The PDK used here is ASAP7 with modified .lib files: the timing, capacitance and power values were changed, while the .lef, .gds and wire RC files are unchanged. All results below are for the modified .lib, and differ from what the original PDK gives.

==> src/rtl/hdmi_i2c.sv <==
// rtl/hdmi_i2c.sv - I2C master for single-register access to an HDMI transmitter
//
// Ports:
//   clk, rstn          system clock, asynchronous active-low reset
//   hdreq, hdwr        request strobe (held until hdack), 1 = write / 0 = read
//   hdaddr, hdwrdata   register address and write data
//   hdlast             1 = end with STOP, 0 = keep the bus (SCL held low)
//   hdrddata           read data, updated only on a successful read
//   hdack, hderr       one-cycle completion pulse, error pulse coincident with hdack
//   scl_oe, scl_i      SCL open-drain pull-down enable / sampled line level
//   sda_oe, sda_i      SDA open-drain pull-down enable / sampled line level
module hdmi_i2c #(
    parameter logic [6:0]  DEVADDR = 7'h39,
    parameter int unsigned CLKDIV  = 250
) (
    input  logic       clk,
    input  logic       rstn,
    input  logic       hdreq,
    input  logic       hdwr,
    input  logic [7:0] hdaddr,
    input  logic [7:0] hdwrdata,
    input  logic       hdlast,
    output logic [7:0] hdrddata,
    output logic       hdack,
    output logic       hderr,
    output logic       scl_oe,
    input  logic       scl_i,
    output logic       sda_oe,
    input  logic       sda_i
);

    localparam logic [15:0] DIV_MAX = 16'(CLKDIV - 1);

    typedef enum logic [2:0] {
        ST_IDLE,
        ST_START,
        ST_RSTART,
        ST_SHIFT,
        ST_ACKBIT,
        ST_STOP,
        ST_HOLD
    } state_t;

    state_t      state, state_d;
    logic [1:0]  phase, phase_d;
    logic [2:0]  bitcnt, bitcnt_d;
    logic [1:0]  bytecnt, bytecnt_d;
    logic        err_q, err_d;
    logic        nack_q;
    logic [7:0]  rx_sh;
    logic        rd_q, last_q;
    logic [7:0]  addr_q, wdata_q;
    logic        accept, done;
    logic        scl_oe_d, sda_oe_d;

    logic        scl_meta, scl_s, sda_meta, sda_s;
    logic [15:0] div_cnt;
    logic        busy, stretch, tick;
    logic [7:0]  tx_byte;
    logic        rx_byte;

    // Line synchronizers; idle bus level is high.
    always_ff @(posedge clk or negedge rstn) begin
        if (!rstn) begin
            scl_meta <= 1'b1;
            scl_s    <= 1'b1;
            sda_meta <= 1'b1;
            sda_s    <= 1'b1;
        end else begin
            scl_meta <= scl_i;
            scl_s    <= scl_meta;
            sda_meta <= sda_i;
            sda_s    <= sda_meta;
        end
    end

    // Quarter-period divider. Parked at zero when no bus activity is in
    // progress, frozen while a slave holds a released SCL low.
    assign busy    = (state != ST_IDLE) && (state != ST_HOLD);
    assign stretch = !scl_oe && !scl_s;
    assign tick    = busy && !stretch && (div_cnt == DIV_MAX);

    always_ff @(posedge clk or negedge rstn) begin
        if (!rstn) begin
            div_cnt <= 16'd0;
        end else if (!busy) begin
            div_cnt <= 16'd0;
        end else if (!stretch) begin
            div_cnt <= (div_cnt == DIV_MAX) ? 16'd0 : div_cnt + 16'd1;
        end
    end

    // Byte 2 is the write data on a write, the read-address byte on a read;
    // byte 3 only exists on a read and is received.
    always_comb begin
        tx_byte = 8'h00;
        case (bytecnt)
            2'd0:    tx_byte = {DEVADDR, 1'b0};
            2'd1:    tx_byte = addr_q;
            2'd2:    tx_byte = rd_q ? {DEVADDR, 1'b1} : wdata_q;
            default: tx_byte = 8'h00;
        endcase
    end

    assign rx_byte = rd_q && (bytecnt == 2'd3);

    // Next-state logic. Every bus state spans four ticks (phase 0..3).
    always_comb begin
        state_d   = state;
        phase_d   = phase;
        bitcnt_d  = bitcnt;
        bytecnt_d = bytecnt;
        err_d     = err_q;
        accept    = 1'b0;
        done      = 1'b0;

        if (tick) begin
            phase_d = phase + 2'd1;
        end

        case (state)
            ST_IDLE, ST_HOLD: begin
                // The hdack cycle itself is ignored so a held hdreq is not
                // mistaken for a new request before the requester sees hdack.
                if (hdreq && !hdack) begin
                    accept    = 1'b1;
                    state_d   = (state == ST_HOLD) ? ST_RSTART : ST_START;
                    phase_d   = 2'd0;
                    bytecnt_d = 2'd0;
                    err_d     = 1'b0;
                end
            end
            ST_START, ST_RSTART: begin
                if (tick && phase == 2'd3) begin
                    state_d  = ST_SHIFT;
                    bitcnt_d = 3'd7;
                end
            end
            ST_SHIFT: begin
                if (tick && phase == 2'd3) begin
                    if (bitcnt == 3'd0) begin
                        state_d = ST_ACKBIT;
                    end else begin
                        bitcnt_d = bitcnt - 3'd1;
                    end
                end
            end
            ST_ACKBIT: begin
                if (tick && phase == 2'd3) begin
                    if (nack_q && !rx_byte) begin
                        err_d   = 1'b1;
                        state_d = ST_STOP;
                    end else if (bytecnt == 2'd3 || (!rd_q && bytecnt == 2'd2)) begin
                        state_d = last_q ? ST_STOP : ST_HOLD;
                        done    = !last_q;
                    end else if (rd_q && bytecnt == 2'd1) begin
                        state_d   = ST_RSTART;
                        bytecnt_d = 2'd2;
                    end else begin
                        state_d   = ST_SHIFT;
                        bitcnt_d  = 3'd7;
                        bytecnt_d = bytecnt + 2'd1;
                    end
                end
            end
            ST_STOP: begin
                if (tick && phase == 2'd3) begin
                    state_d = ST_IDLE;
                    done    = 1'b1;
                end
            end
            default: begin
                state_d = ST_IDLE;
            end
        endcase
    end

    // Pin decode. SCL is low in phases 0 and 3 of a bit; SDA only moves in
    // phase 0 except for the START/STOP edges in phase 1/2 with SCL high.
    always_comb begin
        scl_oe_d = 1'b0;
        sda_oe_d = 1'b0;
        case (state)
            ST_START: begin
                scl_oe_d = (phase == 2'd3);
                sda_oe_d = (phase != 2'd0);
            end
            ST_RSTART: begin
                scl_oe_d = (phase == 2'd0) || (phase == 2'd3);
                sda_oe_d = phase[1];
            end
            ST_SHIFT: begin
                scl_oe_d = (phase == 2'd0) || (phase == 2'd3);
                sda_oe_d = !rx_byte && !tx_byte[bitcnt];
            end
            ST_ACKBIT: begin
                // Released: slave drives its ACK, or the master NACKs a read.
                scl_oe_d = (phase == 2'd0) || (phase == 2'd3);
                sda_oe_d = 1'b0;
            end
            ST_STOP: begin
                scl_oe_d = (phase == 2'd0);
                sda_oe_d = !phase[1];
            end
            ST_HOLD: begin
                scl_oe_d = 1'b1;
                sda_oe_d = 1'b0;
            end
            default: begin
                scl_oe_d = 1'b0;
                sda_oe_d = 1'b0;
            end
        endcase
    end

    always_ff @(posedge clk or negedge rstn) begin
        if (!rstn) begin
            state    <= ST_IDLE;
            phase    <= 2'd0;
            bitcnt   <= 3'd0;
            bytecnt  <= 2'd0;
            err_q    <= 1'b0;
            nack_q   <= 1'b0;
            rx_sh    <= 8'h00;
            rd_q     <= 1'b0;
            last_q   <= 1'b0;
            addr_q   <= 8'h00;
            wdata_q  <= 8'h00;
            scl_oe   <= 1'b0;
            sda_oe   <= 1'b0;
            hdack    <= 1'b0;
            hderr    <= 1'b0;
            hdrddata <= 8'h00;
        end else begin
            state   <= state_d;
            phase   <= phase_d;
            bitcnt  <= bitcnt_d;
            bytecnt <= bytecnt_d;
            err_q   <= err_d;
            scl_oe  <= scl_oe_d;
            sda_oe  <= sda_oe_d;
            hdack   <= done;
            hderr   <= done && err_d;
            if (accept) begin
                rd_q    <= !hdwr;
                last_q  <= hdlast;
                addr_q  <= hdaddr;
                wdata_q <= hdwrdata;
            end
            if (tick && phase == 2'd2 && state == ST_ACKBIT) begin
                nack_q <= sda_s;
            end
            if (tick && phase == 2'd2 && state == ST_SHIFT) begin
                rx_sh <= {rx_sh[6:0], sda_s};
            end
            if (done && !err_d && rd_q) begin
                hdrddata <= rx_sh;
            end
        end
    end

endmodule

==> config.mk <==
export PLATFORM = asap7
export DESIGN_NAME = hdmi_i2c
export DESIGN_NICKNAME = d
export VERILOG_FILES = /design/src/rtl/hdmi_i2c.sv
export SDC_FILE = /design/constraint.sdc
export NUM_CORES = 1
export LEC_CHECK = 0
export ABC_AREA = 0
export BC_NLDM_LIB_FILES = /design/modified/asap7sc7p5t_AO_RVT_FF_nldm_211120.lib /design/modified/asap7sc7p5t_INVBUF_RVT_FF_nldm_220122.lib /design/modified/asap7sc7p5t_OA_RVT_FF_nldm_211120.lib /design/modified/asap7sc7p5t_SIMPLE_RVT_FF_nldm_211120.lib /design/modified/asap7sc7p5t_SEQ_RVT_FF_nldm_220123.lib
export CAP_MARGIN = 25
export CORE_MARGIN = 1
export CORE_UTILIZATION = 40
export CORNER = BC
export DETAILED_ROUTE_END_ITERATION = 10
export DONT_BUFFER_PORTS = 1
export SYNTH_ARGS = -nofsm -noshare
export SYNTH_HDL_FRONTEND = slang
export SYNTH_SLANG_ARGS = --single-unit
==> constraint.sdc <==
# times in ps, capacitances in fF
create_clock -name clk -period 430 [get_ports clk]
set_input_delay 86 -clock clk [delete_from_list [all_inputs] [get_ports clk]]
set_output_delay 86 -clock clk [all_outputs]
set_load 10 [all_outputs]
==> asap7_excerpts/config.mk <==
# Some lines of asap7/config.mk
# A value set with ?= is a default, which the design's own settings replace.
export DONT_USE_CELLS          = *x1p*_ASAP7* *xp*_ASAP7*
export DONT_USE_CELLS          += SDF* ICG*
export MIN_ROUTING_LAYER       ?= M2
export MIN_CLK_ROUTING_LAYER   ?= M4
export MAX_ROUTING_LAYER       ?= M7
==> asap7_excerpts/tech.lef <==
# Some lines of asap7/lef/asap7_tech_1x_201209.lef
LAYER M2
  TYPE ROUTING ;
  DIRECTION HORIZONTAL ;
  WIDTH 0.018 ;
  PITCH 0.045 0.036 ;
END M2
LAYER M3
  TYPE ROUTING ;
  DIRECTION VERTICAL ;
  PITCH 0.036 ;
  WIDTH 0.018 ;
END M3
LAYER M4
  TYPE ROUTING ;
  DIRECTION HORIZONTAL ;
  PITCH 0.048 ;
  WIDTH 0.024 ;
END M4
LAYER M5
  TYPE ROUTING ;
  DIRECTION VERTICAL ;
  PITCH 0.048 ;
  WIDTH 0.024 ;
END M5
LAYER M6
  TYPE ROUTING ;
  DIRECTION HORIZONTAL ;
  PITCH 0.064 ;
  WIDTH 0.032 ;
END M6
LAYER M7
  TYPE ROUTING ;
  DIRECTION VERTICAL ;
  PITCH 0.064 ;
  WIDTH 0.032 ;
  TYPE ROUTING ;
  DIRECTION VERTICAL ;
END M7
# Some lines of asap7/lef/asap7sc7p5t_28_R_1x_220121a.lef
SITE asap7sc7p5t
  CLASS CORE ;
  SIZE 0.054 BY 0.270 ;
END asap7sc7p5t
==> asap7_excerpts/setRC.tcl <==
# Some lines of asap7/setRC.tcl
# kohm/um and fF/um, for estimates until the routed wires are extracted.
set_layer_rc -layer M2 -resistance 4.62311E-02 -capacitance 1.84542E-01
set_layer_rc -layer M3 -resistance 3.63251E-02 -capacitance 1.53955E-01
set_layer_rc -layer M4 -resistance 2.03083E-02 -capacitance 1.89434E-01
set_layer_rc -layer M5 -resistance 1.93005E-02 -capacitance 1.71593E-01
set_layer_rc -layer M6 -resistance 1.18619E-02 -capacitance 1.76146E-01
set_layer_rc -layer M7 -resistance 1.25311E-02 -capacitance 1.47030E-01
set_wire_rc -signal -resistance 3.23151E-02 -capacitance 1.73323E-01
set_wire_rc -clock -resistance 5.13971E-02 -capacitance 1.44549E-01
==> asap7_excerpts/modified/cells.lib <==
/* Modified .lib (not the original ASAP7 values) */
/* An excerpt, not the whole library; the values are the modified ones that the flow read. It holds,
   for a selection of cell families, the type with the most instances after synthesis of the first
   run. Some cells of the worst setup path after synthesis of the first run are included. Some of
   that path's arcs have their delay table, with only the index points near the path's slews and
   loads. Where several tables fit an arc's edges, the slowest sets its delay; tables that set no
   delay on this path are left out. The other tables are samples, cut to their first index points.
   All files have the units and conditions of the first. Other cells, attributes and tables are
   omitted. */
/* /design/modified/asap7sc7p5t_AO_RVT_FF_nldm_211120.lib (modified) */
library (asap7sc7p5t_AO_RVT_FF_nldm_211120) {
  delay_model : table_lookup;
  capacitive_load_unit (1,ff);
  leakage_power_unit : "1pW";
  time_unit : "1ps";
  voltage_unit : "1V";
  nom_voltage : 0.77;
  lu_table_template (delay_template_7x7_x1) {
    variable_1 : input_net_transition;
    variable_2 : total_output_net_capacitance;
  }
  power_lut_template (power_template_7x7_x1) {
    variable_1 : input_transition_time;
    variable_2 : total_output_net_capacitance;
  }
  cell (AO21x1_ASAP7_75t_R) {
    area : 0.08748;
    leakage_power () {
      value : 172.232;
    }
    pin (Y) {
      direction : output;
      function : "(A1 * A2) + (B)";
      internal_power () {
        related_pin : "B";
        when : "(!A1 * !A2)";
        rise_power (power_template_7x7_x1) {
          index_1 ("5, 10");
          index_2 ("0.72, 1.44");
          values ( \
            "0.21674, 0.226936", \
            "0.206333, 0.214723" \
          );
        }
      }
    }
    pin (A1) {
      direction : input;
      capacitance : 0.533207;
    }
    pin (A2) {
      direction : input;
      capacitance : 0.545389;
    }
    pin (B) {
      direction : input;
      capacitance : 0.545638;
    }
  }
  cell (AOI21x1_ASAP7_75t_R) {
    area : 0.11664;
    pin (Y) {
      direction : output;
      function : "(!A1 * !B) + (!A2 * !B)";
      timing () {
        related_pin : "B";
        timing_sense : negative_unate;
        timing_type : combinational;
        when : "(A1 * !A2)";
        cell_rise (delay_template_7x7_x1) {
          index_1 ("5, 10, 20");
          index_2 ("0.36, 0.72");
          values ( \
            "5.06832, 5.83217", \
            "6.19852, 6.96433", \
            "7.79001, 8.81211" \
          );
        }
      }
    }
    pin (A1) {
      direction : input;
      capacitance : 1.06622;
    }
    pin (A2) {
      direction : input;
      capacitance : 0.937202;
    }
    pin (B) {
      direction : input;
      capacitance : 1.06779;
    }
  }
}
/* /design/modified/asap7sc7p5t_INVBUF_RVT_FF_nldm_220122.lib (modified) */
library (asap7sc7p5t_INVBUF_RVT_FF_nldm_211120) {
  lu_table_template (delay_template_7x7_x1) {
    variable_1 : input_net_transition;
    variable_2 : total_output_net_capacitance;
  }
  cell (BUFx2_ASAP7_75t_R) {
    area : 0.0729;
    leakage_power () {
      value : 144.384;
    }
    pin (Y) {
      direction : output;
      function : "A";
    }
    pin (A) {
      direction : input;
      capacitance : 0.559731;
    }
  }
  cell (BUFx3_ASAP7_75t_R) {
    area : 0.08748;
    pin (Y) {
      direction : output;
      function : "A";
      timing () {
        related_pin : "A";
        timing_sense : positive_unate;
        timing_type : combinational;
        cell_fall (delay_template_7x7_x1) {
          index_1 ("10, 20");
          index_2 ("1.44, 2.88, 5.76");
          values ( \
            "14.2029, 15.8628, 18.6537", \
            "17.3797, 19.0357, 21.8319" \
          );
        }
      }
    }
    pin (A) {
      direction : input;
      capacitance : 0.672708;
    }
  }
  cell (BUFx6f_ASAP7_75t_R) {
    area : 0.1458;
    pin (Y) {
      direction : output;
      function : "A";
      timing () {
        related_pin : "A";
        timing_sense : positive_unate;
        timing_type : combinational;
        cell_fall (delay_template_7x7_x1) {
          index_1 ("5, 10, 20");
          index_2 ("5.76, 11.52");
          values ( \
            "13.6918, 16.5147", \
            "15.4336, 18.2774", \
            "18.6272, 21.4189" \
          );
        }
      }
    }
    pin (A) {
      direction : input;
      capacitance : 1.29317;
    }
  }
  cell (INVx1_ASAP7_75t_R) {
    area : 0.04374;
    leakage_power () {
      value : 79.5835;
    }
    pin (Y) {
      direction : output;
      function : "!A";
      timing () {
        related_pin : "A";
        timing_sense : negative_unate;
        timing_type : combinational;
        cell_rise (delay_template_7x7_x1) {
          index_1 ("5, 10, 20");
          index_2 ("0.72, 1.44, 2.88");
          values ( \
            "4.68473, 6.46604, 9.95413", \
            "6.01789, 7.98289, 11.4553", \
            "7.90457, 10.5147, 14.6276" \
          );
        }
      }
    }
    pin (A) {
      direction : input;
      capacitance : 0.676879;
    }
  }
}
/* /design/modified/asap7sc7p5t_OA_RVT_FF_nldm_211120.lib (modified) */
library (asap7sc7p5t_OA_RVT_FF_nldm_211120) {
  lu_table_template (delay_template_7x7_x1) {
    variable_1 : input_net_transition;
    variable_2 : total_output_net_capacitance;
  }
  cell (OA21x2_ASAP7_75t_R) {
    area : 0.10206;
    leakage_power () {
      value : 245.074;
    }
    pin (Y) {
      direction : output;
      function : "(A1 * B) + (A2 * B)";
      timing () {
        related_pin : "A1";
        timing_sense : positive_unate;
        timing_type : combinational;
        cell_rise (delay_template_7x7_x1) {
          index_1 ("5, 10");
          index_2 ("1.44, 2.88");
          values ( \
            "13.2553, 15.4", \
            "14.4939, 16.6391" \
          );
        }
      }
    }
    pin (A1) {
      direction : input;
      capacitance : 0.451401;
    }
    pin (A2) {
      direction : input;
      capacitance : 0.473398;
    }
    pin (B) {
      direction : input;
      capacitance : 0.464514;
    }
  }
}
/* /design/modified/asap7sc7p5t_SIMPLE_RVT_FF_nldm_211120.lib (modified) */
library (asap7sc7p5t_SIMPLE_RVT_FF_nldm_250407) {
  lu_table_template (delay_template_7x7) {
    variable_1 : input_net_transition;
    variable_2 : total_output_net_capacitance;
  }
  power_lut_template (power_template_7x7) {
    variable_1 : input_transition_time;
    variable_2 : total_output_net_capacitance;
  }
  cell (AND2x2_ASAP7_75t_R) {
    area : 0.08748;
    cell_leakage_power : 130.687;
    leakage_power () {
      value : 130.687;
    }
    pin (Y) {
      direction : output;
      function : "(A * B)";
      timing () {
        related_pin : "B";
        timing_sense : positive_unate;
        timing_type : combinational;
        cell_fall (delay_template_7x7) {
          index_1 ("10, 20, 40");
          index_2 ("1.44, 2.88");
          values ( \
            "16.6615, 19.0619", \
            "20.0835, 22.4675", \
            "25.2302, 27.765" \
          );
        }
      }
      internal_power () {
        related_pin : "B";
        rise_power (power_template_7x7) {
          index_1 ("5, 10");
          index_2 ("1.44, 2.88");
          values ( \
            "0.993255, 1.02642", \
            "0.978236, 1.00723" \
          );
        }
      }
    }
    pin (A) {
      direction : input;
      capacitance : 0.554216;
    }
    pin (B) {
      direction : input;
      capacitance : 0.565471;
    }
  }
  cell (NAND2x1_ASAP7_75t_R) {
    area : 0.08748;
    cell_leakage_power : 173.064;
    leakage_power () {
      value : 173.064;
    }
    pin (Y) {
      direction : output;
      function : "(!A) + (!B)";
      timing () {
        related_pin : "A";
        timing_sense : negative_unate;
        timing_type : combinational;
        cell_rise (delay_template_7x7) {
          index_1 ("5, 10");
          index_2 ("0.72, 1.44");
          values ( \
            "6.82435, 8.58634", \
            "8.2667, 10.0392" \
          );
        }
      }
    }
    pin (A) {
      direction : input;
      capacitance : 0.873974;
    }
    pin (B) {
      direction : input;
      capacitance : 0.875246;
    }
  }
  cell (NOR2x1_ASAP7_75t_R) {
    area : 0.08748;
    cell_leakage_power : 103.214;
    leakage_power () {
      value : 103.214;
    }
    pin (Y) {
      direction : output;
      function : "(!A * !B)";
      timing () {
        related_pin : "A";
        timing_sense : negative_unate;
        timing_type : combinational;
        cell_rise (delay_template_7x7) {
          index_1 ("5, 10, 20");
          index_2 ("0.72, 1.44");
          values ( \
            "4.46188, 5.70414", \
            "5.26333, 6.54524", \
            "6.29585, 7.82425" \
          );
        }
      }
    }
    pin (A) {
      direction : input;
      capacitance : 1.13302;
    }
    pin (B) {
      direction : input;
      capacitance : 1.14836;
    }
  }
  cell (OR3x1_ASAP7_75t_R) {
    area : 0.08748;
    cell_leakage_power : 147.798;
    leakage_power () {
      value : 147.798;
    }
    pin (Y) {
      direction : output;
      function : "(A) + (B) + (C)";
    }
    pin (A) {
      direction : input;
      capacitance : 0.607936;
    }
    pin (B) {
      direction : input;
      capacitance : 0.570264;
    }
    pin (C) {
      direction : input;
      capacitance : 0.601029;
    }
  }
  cell (OR5x1_ASAP7_75t_R) {
    area : 0.11664;
    pin (Y) {
      direction : output;
      function : "(A) + (B) + (C) + (D) + (E)";
      timing () {
        related_pin : "D";
        timing_sense : positive_unate;
        timing_type : combinational;
        cell_fall (delay_template_7x7) {
          index_1 ("20, 40");
          index_2 ("0.72, 1.44, 2.88");
          values ( \
            "34.9462, 38.2497, 43.5963", \
            "37.8478, 41.1814, 46.5575" \
          );
        }
      }
    }
    pin (A) {
      direction : input;
      capacitance : 0.527626;
    }
    pin (B) {
      direction : input;
      capacitance : 0.485905;
    }
    pin (C) {
      direction : input;
      capacitance : 0.484041;
    }
    pin (D) {
      direction : input;
      capacitance : 0.484418;
    }
    pin (E) {
      direction : input;
      capacitance : 0.522334;
    }
  }
  cell (TIEHIx1_ASAP7_75t_R) {
    area : 0.04374;
    cell_leakage_power : 1.16754;
    leakage_power () {
      value : 1.16754;
    }
    pin (H) {
      direction : output;
      function : "1";
    }
  }
  cell (XNOR2x2_ASAP7_75t_R) {
    area : 0.16038;
    cell_leakage_power : 405.98;
    leakage_power () {
      value : 405.98;
    }
    pin (Y) {
      direction : output;
      function : "(A * B) + (!A * !B)";
      timing () {
        related_pin : "A";
        timing_sense : non_unate;
        timing_type : combinational;
        cell_rise (delay_template_7x7) {
          index_1 ("5, 10, 20");
          index_2 ("1.44, 2.88");
          values ( \
            "14.1, 15.6418", \
            "14.8857, 16.4312", \
            "16.2608, 17.8043" \
          );
        }
      }
    }
    pin (A) {
      direction : input;
      capacitance : 1.10388;
    }
    pin (B) {
      direction : input;
      capacitance : 1.03463;
    }
  }
}
/* /design/modified/asap7sc7p5t_SEQ_RVT_FF_nldm_220123.lib (modified) */
library (asap7sc7p5t_SEQ_RVT_FF_nldm_220123) {
  lu_table_template (delay_template_7x7) {
    variable_1 : input_net_transition;
    variable_2 : total_output_net_capacitance;
  }
  power_lut_template (passive_power_template_7x1) {
    variable_1 : input_transition_time;
  }
  cell (DFFASRHQNx1_ASAP7_75t_R) {
    area : 0.37908;
    leakage_power () {
      value : 417.569;
    }
    pin (QN) {
      direction : output;
      function : "IQN";
      timing () {
        related_pin : "CLK";
        timing_sense : non_unate;
        timing_type : rising_edge;
        cell_fall (delay_template_7x7) {
          index_1 ("5, 10");
          index_2 ("1.44, 2.88");
          values ( \
            "33.1614, 38.3404", \
            "34.4219, 39.6015" \
          );
        }
      }
    }
    pin (CLK) {
      direction : input;
      capacitance : 0.382396;
      internal_power () {
        when : "(!D * !RESETN * !SETN * !QN)";
        rise_power (passive_power_template_7x1) {
          index_1 ("5, 10");
          values ( \
            "0.50175, 0.49449" \
          );
        }
      }
    }
    pin (D) {
      direction : input;
      capacitance : 0.473806;
    }
    pin (RESETN) {
      direction : input;
      capacitance : 0.610211;
    }
    pin (SETN) {
      direction : input;
      capacitance : 0.88499;
    }
    ff (IQN,IQNN) {
      clear : "!SETN";
      clocked_on : "CLK";
      next_state : "!D";
      preset : "!RESETN";
    }
  }
}
The following results are with the modified .lib, not the original.
Word level (Yosys, flattened, before mapping)

Cells that the tools add are included.

$add $sub $neg: 4
Order comparisons: 1
Equal/unequal tests: 24
Muxes and demuxes: 49
Reductions and logical operators: 44

Operators with widths:

| operator                                        | count |
|---|---|
| 2-to-1 mux 16 bit                               | 3 |
| 2-to-1 mux 3 bit                                | 15 |
| case mux 8 bit (3 select lines)                 | 1 |
| != test 2 bit (second input constant)           | 11 |
| 2-to-1 mux 2 bit                                | 10 |
| logical AND 1 bit                               | 17 |
| adder 16 x 1 -> 16 bit (second input constant)  | 1 |
| == test 16 x 8 -> 1 bit (second input constant) | 1 |
| case mux 3 bit (5 select lines)                 | 1 |
| zero test 1 bit                                 | 11 |
| 2-to-1 mux 1 bit                                | 11 |
| == test 3 bit (second input constant)           | 3 |
| case mux 3 bit (3 select lines)                 | 1 |
| == test 2 bit (second input constant)           | 4 |
| 2-to-1 mux 8 bit                                | 1 |
| case mux 1 bit (4 select lines)                 | 2 |
| AND reduction 8 bit                             | 1 |
| == test 3 x 2 -> 1 bit (second input constant)  | 2 |
| zero test 3 bit                                 | 2 |
| AND reduction 6 bit                             | 1 |
| nonzero test 3 bit                              | 2 |
| AND reduction 5 bit                             | 1 |
| adder 2 x 1 -> 2 bit (second input constant)    | 2 |
| zero test 2 bit                                 | 2 |
| other kinds (12)                                | 16 |

Flip-flop bits (word level): 70
Input port bits: 23
Output and inout port bits: 12
Logic and storage cells: 143

Logic depth before layout (Yosys ltp)

Gate-level depths: netlist of the first run.

Depth in word-level cells: 11
Depth in mapped cells: 9
Mapped depth without buffers: 6

Worst setup path before layout of the first run

OpenSTA, ideal clock, no wires.

Path type: register -> register
From: register div_cnt[6]
To: register hdrddata[0]
Setup time: 12.2 ps
Data arrival time: 235.6 ps
Required time: 417.8 ps
Setup slack: 182.2 ps
Cell stages (with the launch flop): 9
Path buffers: 2
Period minus slack after synthesis: 247.8 ps
Path through: DFFASRHQNx1 -> OR5x1 -> OR5x1 -> OR4x1 -> BUFx6f -> OR5x1 -> BUFx3 -> AND2x2 -> AOI21x1

Longest elaborated chain between the ends: 8
Elaborated cells on any way between the ends: 11
Classes of those cells: eq/ne: 1; mux: 5; reduce/logical: 5

RTL lines:

| item                             | RTL line | RTL |
|---|---|---|
| start, declared                  | 57       | `logic [15:0] div_cnt;` |
| start signal, assigned           | 89       | `div_cnt <= (div_cnt == DIV_MAX) ? 16'd0 : div_cnt + 16'd1;` |
| == test 16 x 8 -> 1 bit *        | 81       | `assign tick = busy && !stretch && (div_cnt == DIV_MAX);` |
| logical AND 1 bit *              | 81       |  |
| logical AND 1 bit *              | 149, 167 |  |
| 2-to-1 mux 1 bit                 | 149      | `if (tick && phase == 2'd3) begin` |
| case mux 1 bit (2 select lines)  | 121      | `case (state)` |
| zero test 1 bit                  | 256      | `if (done && !err_d && rd_q) begin` |
| logical AND 1 bit * (2 in a row) | 256      |  |
| end signal, assigned             | 257      | `hdrddata <= rx_sh;` |
| end, declared                    | 23       | `output logic [7:0] hdrddata,` |

Mark *: on every way between the ends. The rest lies on a longest branch, timed or not.
A chain may end at the register's enable or synchronous reset.

Final worst setup path of the first run

From: register state[0]
To: register hdrddata[1]

Longest elaborated chain between the ends: 10
Elaborated cells on any way between the ends: 19
Classes of those cells: eq/ne: 4; mux: 5; reduce/logical: 10

RTL lines:

| item                                                       | RTL line | RTL |
|---|---|---|
| start, declared                                            | 44       | `state_t state, state_d;` |
| start signal, assigned                                     | 235      | `state <= state_d;` |
| != test 3 bit / nonzero test 3 bit (equally long branches) | 79       | `assign busy = (state != ST_IDLE) && (state != ST_HOLD);` |
| logical AND 1 bit                                          | 79       |  |
| logical AND 1 bit (2 in a row)                             | 81       |  |
| logical AND 1 bit                                          | 149, 167 |  |
| 2-to-1 mux 1 bit                                           | 149      |  |
| case mux 1 bit (2 select lines)                            | 121      |  |
| zero test 1 bit                                            | 256      |  |
| logical AND 1 bit * (2 in a row)                           | 256      |  |

Marks and branches as above.

Use of the excerpt's cells after synthesis of the first run

Cells by type:

| library cell                  | count | total area (um^2) |
|---|---|---|
| DFFASRHQNx1                   | 70    | 26.536 |
| INVx1                         | 41    | 1.793 |
| AND2x2                        | 34    | 2.974 |
| AO21x1                        | 32    | 2.799 |
| NAND2x1                       | 25    | 2.187 |
| AOI21x1                       | 21    | 2.449 |
| NOR2x1                        | 19    | 1.662 |
| BUFx2                         | 18    | 1.312 |
| OA21x2                        | 11    | 1.123 |
| OR3x1                         | 10    | 0.875 |
| OR5x1                         | 5     | 0.583 |
| XNOR2x2                       | 4     | 0.642 |
| BUFx6f                        | 1     | 0.146 |
| BUFx3                         | 1     | 0.087 |
| TIEHIx1                       | 1     | 0.044 |
| types not in the excerpt (17) | 78    | 8.675 |
| all cells                     | 371   | 53.888 |

Slew, load and delay along the worst setup path after synthesis of the first run

OpenSTA, ideal clock, no wires.

Path type: register -> register
Launch clock arrival: 0.0 ps

Arcs:

| library cell | timing arc | edges      | input transition (ps) | fanout | load capacitance (fF) | cell delay (ps) | arrival at the output (ps) |
|---|---|---|---|---|---|---|---|
| DFFASRHQNx1  | CLK->QN    | rise->fall | 0.0                   | 3      | 2.63                  | 36.2            | 36.2 |
| OR5x1        | D->Y       | fall->fall | 20.9                  | 3      | 1.58                  | 38.9            | 75.1 |
| OR5x1        | E->Y       | fall->fall | 16.7                  | 3      | 2.21                  | 40.8            | 115.9 |
| OR4x1        | D->Y       | fall->fall | 20.0                  | 1      | 1.29                  | 31.3            | 147.1 |
| BUFx6f       | A->Y       | fall->fall | 13.7                  | 9      | 6.15                  | 16.8            | 163.9 |
| OR5x1        | C->Y       | fall->fall | 9.0                   | 1      | 0.67                  | 31.5            | 195.4 |
| BUFx3        | A->Y       | fall->fall | 11.5                  | 8      | 4.52                  | 17.9            | 213.4 |
| AND2x2       | B->Y       | fall->fall | 11.2                  | 1      | 1.07                  | 16.4            | 229.8 |
| AOI21x1      | B->Y       | fall->rise | 6.9                   | 1      | 0.47                  | 5.7             | 235.6 |

Data arrival time: 235.6 ps
Required time: 417.8 ps
Setup slack: 182.2 ps

The following results are with the modified .lib, not the original.
==> results of run 1 <==
## metrics by stage
step	utilization	instances	worst slack, ps	cell area, sq um	hold slack (ps)
2_1_floorplan	-	440	182	56.9	25.0
3_3_place_gp	0.441	504	150	57.8	25.9
3_5_place_dp	0.441	504	148	57.8	25.8
4_1_cts	0.452	520	152	59.3	22.7
5_1_grt	0.452	520	143	59.3	21.1
6_report	0.452	520	151	59.3	23.3
## critical path, delay by kind of cell, from the launching register on
kind,cells,cell delay [ps]
buffers and inverters,1,23
DFF,1,58
and+or+nand+nor,3,145
AOI/OAI and AO/OA,2,36
## placed cells by master (no fill, tap or decap), types with 2 or more instances in the layout
cell,count
AOI21x1,21
AO221x1,4
INVx1,42
OAI22x1,3
OA21x2,11
INVx2,2
AND4x1,4
XNOR2x2,4
OR4x1,9
BUFx4f,2
NAND2x1,25
TIEHIx1,70
DFFASRHQNx1,70
BUFx4,9
AND2x2,34
OAI21x1,6
OR2x2,4
AND3x1,29
AO32x1,6
OR5x1,5
XOR2x2,4
OR3x1,10
AO21x1,32
NOR2x1,19
AOI22x1,2
INVx3,2
## final cells by class
| cell class | instances | area [sq um] | area share |
|---|---|---|---|
| inverter | 41 | 1.79 | 0.0303 |
| tie | 70 | 3.06 | 0.0517 |
| clock inverter | 5 | 0.306 | 0.00517 |
| sequential | 70 | 26.5 | 0.448 |
| clock buffer | 11 | 1.15 | 0.0194 |
| multi-input combinational | 239 | 24.0 | 0.404 |
| tap | 84 | 2.45 | 0.0413 |
## cell usage after synthesis (all sizes together)
library cell	instances
AND2	34
AND3	29
AND4	4
AND5	1
AO21	32
AO221	5
AO32	6
AOI21	21
AOI211	1
AOI22	2
BUF	20
DFFASRHQN	70
INV	41
NAND2	25
NAND3	1
NOR2	19
NOR3	1
OA21	11
OA211	1
OA31	1
OAI21	6
OAI22	3
OR2	4
OR3	10
OR4	9
OR5	5
TIEHI	1
XNOR2	4
XOR2	4
## cells by family after synthesis
group	Yosys count
XOR/XNOR	8
AND/OR/NAND/NOR	142
buffers and inverters	61
other	1
flip-flops	70
AO/OA/AOI/OAI	89
## flip-flops by register name, summed over array words and instances (netlist names)
name / cells
bitcnt: 3
sda_meta: 1
div_cnt: 16
phase: 2
hdack: 1
sda_oe: 1
nack_q: 1
scl_s: 1
last_q: 1
wdata_q: 8
scl_oe: 1
rx_sh: 8
state: 3
sda_s: 1
rd_q: 1
scl_meta: 1
bytecnt: 2
addr_q: 8
hderr: 1
err_q: 1
hdrddata: 8
## power breakdown
part           internal, W  switching (W)  total (W)  leakage (nW)
registers         0.000348      0.0000352   0.000383          16.7
clock network    0.0000796      0.0000752   0.000155          1.86
logic             0.000153      0.0000822   0.000235          36.8
## layer usage
metal	vias up	wire, um	track usage
M7	-	0	0
M6	0	0	0
M5	0	33	0.0271
M4	28	60	0.0229
M3	133	446	0.127
M2	1959	401	0.154
M1	1308	-	-
## final timing paths
| path | from | end | slack [ps] |
|---|---|---|---|
| min | rstn | scl_meta | 23 |
| min reg2reg | sda_meta | sda_s | 25 |
| max reg2reg | state[0] | hdrddata[1] | 151 |
| min in group clk | sda_meta | sda_s | 25 |
| max in group asynchronous | rstn | sda_s | 379 |
| max | state[0] | hdrddata[1] | 151 |
==> impl_metrics.yaml, run 1 <==
timing:
  period_minus_slack_ps: 279
  slew_headroom: 0.556
  clock.fmax_mhz: 3580
  hold_viol: 0
  finClkSkew_ps: 3.20
  final-setup-viol-count: 0
  grt_setup_unrepaired: "false"
  maxSlewViolCount: 0
  fin_crit_sh: 0.649
  finalSetupTns_ps: 0
  worst_slew_pin_slew_ps: 142
setup_path:
  path_cells: "INVx1 -> OR4x1 -> AO221x2 -> OR5x1 -> AND2x2 -> AOI21x1"
  worstPathArrival_ps: 314
  worstSetupPathType: "flop to flop"
  endpoint_kind: "flop"
  reg2reg_depth: 6
  required_ps: 465
  slowest_delay_ps: 68
  critPathSlowestCell: "OR4x1"
  startpoint_type: "flop"
  cp_max_fo: 20
clocking:
  clockRootBuffer: "BUFx4"
  cts.htree.levels: 3
  cts_tree: "done"
  cts_made_buffers: 9
  cts_buffer_depth: 2
  cts_repair_resize_count: 0
  cts_setup_buffers: 0
  insertion_delay_ps: 48
  numClockSinks: 70
  cts_hold_buf: 0
  clkTransAtPathRegs_ps: 15
synthesis:
  postSynthAreaPerCell_sq_um: 0.145
  yosysWarnings: 1
  synth_top_area_share: 0.492
  netlist_area_sq_um: 53.9
  synth_comb_area_leader: "simple AND/OR/NAND/NOR gates"
  synth_compound_area_frac: 0.181
  syn-instance-count: 371
  post_synth_xor_area_fraction: 0.0238
  synth_area_leaders: "DFFASRHQNx1, AND2x2, AO21x1"
  ys_types: 32
  synth_adder_area_share: 0
  yosysTopAreaCell: "DFFASRHQNx1"
  yosys.area_share.simple: 0.240
  synth-seq-cells: 70
  ys_seq_area_frac: 0.492
global_route:
  gr-usage-all-layers: 0.0670
  grt-ovfl-total: 0
  grt_pass1_wl_um: 1560
  grt_pass1_vias: 3252
  grt_max_degree: 71
floorplanning:
  die-area_sq_um: 185
  initial_core_util: 0.411
  rows: 42
  die_width_um: 13.6
  io_pins: 35
  chipHeight_um: 13.6
  core_sq_um: 131
power:
  leakage_nw: 55.4
  power_w: 0.000773
  power_density_nw_per_um2: 13000
  ir_worst_vdd_v: 0.00357
min_path:
  min_path_type: "primary input to asynchronous set/reset pin"
drt:
  drc: 0
  drt-total-wl_um: 941
  dr.pass1.iters: 3
  via_per_inst: 6.59
  antenna_left: 0
  wl_per_cell_um: 1.81
  first_iter_violations: 62
  vias: 3428
cells_and_area:
  num-fill-cells: 705
  final_nets: 454
  num_antenna_cells: 0
  drive_gt1_frac: 0.172
  syn_to_final_growth_pct: 9.98
run_status:
  outcome: "finished, final reports clean"
flow_run:
  cap_violations: 0
place:
  place.gp.congestion: 0.556
  portBuffers: 0
  hpwl_um: 674
Note: power is estimated with default switching activity, not from simulation.
==> run 2, diff against run 1 <==
==> constraint.sdc (replaced) <==
# times in ps, capacitances in fF
create_clock -name clk -period 270 [get_ports clk]
set_input_delay 54 -clock clk [delete_from_list [all_inputs] [get_ports clk]]
set_output_delay 54 -clock clk [all_outputs]
set_load 10 [all_outputs]
The following results are with the modified .lib, not the original.
==> run 2 against run 1 <==
  * Utilization up 0.91 points
  * Via count up 1.9%
  * Worst hold slack worse by 19 ps
  * Sequential share of layout area down 0.89 points
  * Clock-buffer cell count up 1
  * Maximum frequency up 8.8%
  * Largest power group unchanged
  * Clock power up 82%
  * Die area unchanged
  * Power up 66%
  * Critical path depth up 1
  * Worst setup slack worse by 140 ps
==> impl_metrics.yaml, run 2 (same netlist as run 1, synthesis figures left out) <==
clocking:
  cts_setup_buffers: 0
  cts_repair_resize_count: 0
  clockRootBuffer: "BUFx4"
  clkTransAtPathRegs_ps: 16
  cts_buffer_depth: 2
  cts_made_buffers: 9
  cts.htree.levels: 3
  cts_tree: "done"
  insertion_delay_ps: 48
  numClockSinks: 70
drt:
  first_iter_violations: 65
  wl_per_cell_um: 1.75
  antenna_left: 0
  dr.pass1.iters: 3
  dr_wl_m4_um: 72
  drt-total-wl_um: 930
  drc: 0
  via_per_inst: 6.57
  vias: 3494
  routed-wl-m3_um: 442
  wl_m2_um: 379
place:
  portBuffers: 0
  placed_area_sq_um: 58.3
  hpwl_um: 658
  placed_cells: 510
  place.gp.congestion: 0.572
setup_path:
  worstSetupPathType: "flop to flop"
  startpoint_type: "flop"
  slowest_delay_ps: 43
  critPathSlowestCell: "OR4x1"
  crit_family: "simple AND/OR/NAND/NOR gates"
  required_ps: 307
  path_cells: "OR5x1 -> OR5x1 -> OR4x1 -> BUFx3 -> OR4x1 -> NAND2x1 -> OA21x2"
  cp_max_fo: 8
  worstPathArrival_ps: 294
  crit_buf_inv: 1
  endpoint_kind: "flop"
timing:
  finClkSkew_ps: 3.09
  fin_crit_sh: 0.950
  slew_headroom: 0.387
  finalSetupTns_ps: 0
  hold_ws_ps: 3.99
  period_minus_slack_ps: 256
  maxSlewViolCount: 0
  hold_viol: 0
  worst_slew_pin_slew_ps: 196
  grt_setup_unrepaired: "false"
  final-setup-viol-count: 0
  clock.fmax_mhz: 3900
cells_and_area:
  syn_to_final_growth_pct: 12.2
  final_nets: 466
  num-fill-cells: 685
  largest_reg_flops: 16
  final_cell_mix: "DFFASRHQNx1, TIEHIx1, INVx1"
  final_area_sq_um: 60.5
  regMostFlops: "div_cnt"
  drive_gt1_frac: 0.194
  num_antenna_cells: 0
  layoutNonFillerInstCount: 532
power:
  leakage_nw: 57.2
  ir_worst_vdd_v: 0.00543
  power_density_nw_per_um2: 21200
floorplanning:
  die-area_sq_um: 185
  core_sq_um: 131
  die_width_um: 13.6
  initial_core_util: 0.411
  rows: 42
  chipHeight_um: 13.6
  io_pins: 35
flow_run:
  cap_violations: 0
global_route:
  grt-ovfl-total: 0
  grt_pass1_wl_um: 1520
  grt_max_degree: 71
  grt_pass1_vias: 3190
  gr-usage-all-layers: 0.0667
run_status:
  outcome: "finished, final reports clean"
min_path:
  min_path_type: "primary input to flop"
[run 2: changes by cell type in the layout (fill, tap and decap cells not counted)]
| cell | change |
|---|---|
| INVx2 | +1 |
| INVx3 | -2 |
| BUFx3 | +6 |
| BUFx2 | +6 |
| BUFx16f | +1 |
[run 2: timing repair]
| item | 4_1_cts | 5_1_grt |
|---|---|---|
| endpoints found under the hold margin | 72 | 3 |
| hold buffers | 3 | 3 |
| endpoints found under the setup margin | 0 | 0 |
[run 2: worst paths after layout]
path,endpoint,slack [ps],depth (start not counted),start
worst min register to register,sda_s,24,1,sda_meta
worst max-delay path,bitcnt[0],14,7,div_cnt[6]
max in group asynchronous,sda_meta,153,1,rstn
worst min-delay path,wdata_q[4],4,1,hdwrdata[4]
worst max register to register,bitcnt[0],14,7,div_cnt[6]
min in group asynchronous,div_cnt[4],51,1,rstn
[run 2: where the power goes]
part           internal, W  switching, W
sequential        0.000555     0.0000564
combinational     0.000251      0.000138
clock             0.000162      0.000120
total             0.000968      0.000314
[run 2: routing by layer]
metal  global-route usage  vias to the layer above  share of wire
M1                      -                     1332              -
M2                  0.154                     1976           0.41
M3                  0.120                      151           0.48
M4                 0.0246                       35          0.077
M5                 0.0315                        0          0.039
M6                      0                        0              0
M7                      0                        -              0
[run 2: layout make-up]
| type | instances | area [sq um] | share of cell area |
|---|---|---|---|
| Tie cell | 70 | 3.06 | 0.0506 |
| Clock inverter | 4 | 0.219 | 0.00362 |
| Timing Repair Buffer | 12 | 0.962 | 0.0159 |
| Inverter | 41 | 1.79 | 0.0297 |
| Tap cell | 84 | 2.45 | 0.0405 |
| Sequential cell | 70 | 26.5 | 0.439 |
| Multi-Input combinational cell | 239 | 24.0 | 0.396 |
| Clock buffer | 12 | 1.47 | 0.0244 |
[run 2: worst register-to-register path, stage by stage (launching register included)]
cell and delay, ps:
DFFASRHQNx1 40, OR5x1 42, OR5x1 43, OR4x1 32
BUFx3 20, OR4x1 44, NAND2x1 11, OA21x2 14
[run 2: stage by stage]
stage                     total power [W]  setup slack, ps   util
after floorplan                  0.000976             22.2      -
after CTS                         0.00129             15.1  0.460
after detailed placement          0.00100             17.4  0.445
after global placement            0.00100             18.7  0.445
final                             0.00128             13.6  0.461
after global routing              0.00132             8.74  0.461
==> run 3, diff against run 2 <==
--- a/config.mk
+++ b/config.mk
@@ -8,11 +8,14 @@
 export ABC_AREA = 0
 export BC_NLDM_LIB_FILES = /design/modified/asap7sc7p5t_AO_RVT_FF_nldm_211120.lib /design/modified/asap7sc7p5t_INVBUF_RVT_FF_nldm_220122.lib /design/modified/asap7sc7p5t_OA_RVT_FF_nldm_211120.lib /design/modified/asap7sc7p5t_SIMPLE_RVT_FF_nldm_211120.lib /design/modified/asap7sc7p5t_SEQ_RVT_FF_nldm_220123.lib
 export CAP_MARGIN = 25
+export CELL_PAD_IN_SITES_DETAIL_PLACEMENT = 1
+export CELL_PAD_IN_SITES_GLOBAL_PLACEMENT = 1
 export CORE_MARGIN = 1
 export CORE_UTILIZATION = 40
 export CORNER = BC
 export DETAILED_ROUTE_END_ITERATION = 10
 export DONT_BUFFER_PORTS = 1
+export PLACE_DENSITY_LB_ADDON = 0.1
 export SYNTH_ARGS = -nofsm -noshare
 export SYNTH_HDL_FRONTEND = slang
 export SYNTH_SLANG_ARGS = --single-unit
The following results are with the modified .lib, not the original.
==> run 3 against run 2 <==
  * Register-to-register slack worse by 2 ps
  * Sequential power hardly changed
  * Final cell count decreased by 0.56%
  * Critical path depth shrank 1
  * Via count up 1.9%
  * First-iteration DRC count down 4.6%
  * Clock power is 17% lower
  * Sequential share of layout area increased by 0.31 points
  * Design area fell by 0.70%
  * Clock-buffer cell count grew 1
  * Wire length rose by 10%
  * Clock skew down 0.37 ps
  * Highest routed layer unchanged
==> impl_metrics.yaml, run 3 (same netlist as run 1, synthesis figures left out) <==
run_status:
  outcome: "finished, final reports clean"
power:
  clockPowerShare: 0.189
  ir_worst_vdd_v: 0.00556
  p_comb_frac: 0.321
  intPower_w: 0.000933
  switching_power_w: 0.000307
  seqPwrFrac: 0.490
  leakage_nw: 56.7
  power_density_nw_per_um2: 20700
  switching_share: 0.248
cells_and_area:
  multi_input_area_sq_um: 24.0
  final_area_sq_um: 60.0
  largest_reg_flops: 16
  drive_gt1_frac: 0.187
  num-fill-cells: 854
  final_nets: 464
  postLayoutCoreUtil: 0.458
  regArea_sq_um: 26.5
  regMostFlops: "div_cnt"
  num_antenna_cells: 0
  final_cell_mix: "DFFASRHQNx1, TIEHIx1, INVx1"
  syn_to_final_growth_pct: 11.4
floorplanning:
  initial_core_util: 0.411
  die-area_sq_um: 185
  io_pins: 35
  core_sq_um: 131
  die_width_um: 13.6
  rows: 42
  chipHeight_um: 13.6
timing:
  grt_setup_unrepaired: "false"
  hold_viol: 0
  slew_headroom: 0.391
  clock.fmax_mhz: 3870
  finalWorstSetupSlack_ps: 11.9
  worst_slew_pin_slew_ps: 195
  period_minus_slack_ps: 258
  maxSlewViolCount: 0
  fin_crit_sh: 0.956
  final-setup-viol-count: 0
  finClkSkew_ps: 2.72
  finalSetupTns_ps: 0
clocking:
  cts_made_buffers: 9
  cts_buffer_depth: 2
  numClockSinks: 70
  clockRootBuffer: "BUFx4"
  clkTransAtPathRegs_ps: 14
  cts.htree.levels: 3
  cts_repair_resize_count: 0
  insertion_delay_ps: 47
  cts_tree: "done"
drt:
  drc: 0
  wl_per_cell_um: 1.94
  vias: 3562
  first_iter_violations: 62
  dr.pass1.iters: 6
  drt-total-wl_um: 1030
  antenna_left: 0
  via_per_inst: 6.73
flow_run:
  cap_violations: 0
setup_path:
  endpoint_kind: "flop"
  cp_max_fo: 8
  r2r_end: "hdrddata[4]"
  reg2reg_depth: 6
  setup.worst_path.end: "hdrddata[4]"
  reg2reg_slack_ps: 12
  startpoint_type: "flop"
  worstSetupPathType: "flop to flop"
  cp-startpoint: "div_cnt[6]"
  reg2reg_from: "div_cnt[6]"
  required_ps: 305
  worstPathArrival_ps: 293
global_route:
  grt_pass1_wl_um: 1660
  grt_pass1_vias: 3353
  grt_max_degree: 71
  grt-ovfl-total: 0
  gr-usage-all-layers: 0.0725
min_path:
  min_path_type: "primary input to flop"
place:
  hpwl_um: 743
  placed_area_sq_um: 58.5
  pre_cts_ws_ps: 14.0
  portBuffers: 0
  place.gp.congestion: 0.565
## run 3: final cells by class
type / count / area share
sequential: 70 / 0.442
multi-input combinational: 239 / 0.399
tie: 70 / 0.0510
tap: 84 / 0.0408
inverter: 41 / 0.0299
clock buffer: 13 / 0.0209
timing repair buffer: 10 / 0.0148
clock inverter: 2 / 0.00146
## run 3: how the worst min path moves through the flow
| stage | cells past startpoint | slack (ps) | end | from |
|---|---|---|---|---|
| final | 1 | 6 | wdata_q[4] | hdwrdata[4] |
| after global routing | 1 | 2 | wdata_q[3] | hdwrdata[3] |
| after CTS | 1 | 4 | wdata_q[5] | hdwrdata[5] |
| after detailed placement | 1 | 25 | sda_s | sda_meta |
| after global placement | 1 | 25 | sda_s | sda_meta |
| after floorplan | 1 | 25 | scl_s | scl_meta |
## run 3: layer usage
metal	routed length, um	global-route usage	up-vias
M7	0	0	-
M6	0	0	0
M5	36	0.0310	0
M4	68	0.0207	33
M3	499	0.140	150
M2	419	0.165	2052
M1	-	-	1327
## run 3: power by group through the flow
| stage | Clock (W) | Combinational (W) | Sequential [W] |
|---|---|---|---|
| floorplan | 0 | 0.000375 | 0.000601 |
| global placement | 0 | 0.000388 | 0.000620 |
| detailed placement | 0 | 0.000390 | 0.000620 |
| CTS | 0.000240 | 0.000398 | 0.000609 |
| global route | 0.000252 | 0.000415 | 0.000613 |
| finish | 0.000234 | 0.000398 | 0.000608 |
## run 3: critical path: stages (launching register included)
cell	delay, ps
DFFASRHQNx1	40
OR5x1	41
OR5x1	43
OR4x1	34
OR5x1	52
AND2x2	26
AOI21x1	7
## run 3: timing repair
| item | in CTS | in global routing |
|---|---|---|
| endpoints found under the setup margin | 0 | 0 |
| hold endpoints to repair | 72 | 0 |
| setup buffers | 0 | 0 |
| hold buffers | 3 | 0 |
## run 3: metrics by stage
step / total power [W] / hold WS, ps / instances
after floorplan: 0.000976 / 25.0 / 440
after global placement: 0.00101 / 25.3 / 511
after detailed placement: 0.00101 / 25.5 / 511
after CTS: 0.00125 / 4.27 / 529
after global routing: 0.00128 / 2.21 / 529
final: 0.00124 / 6.19 / 529
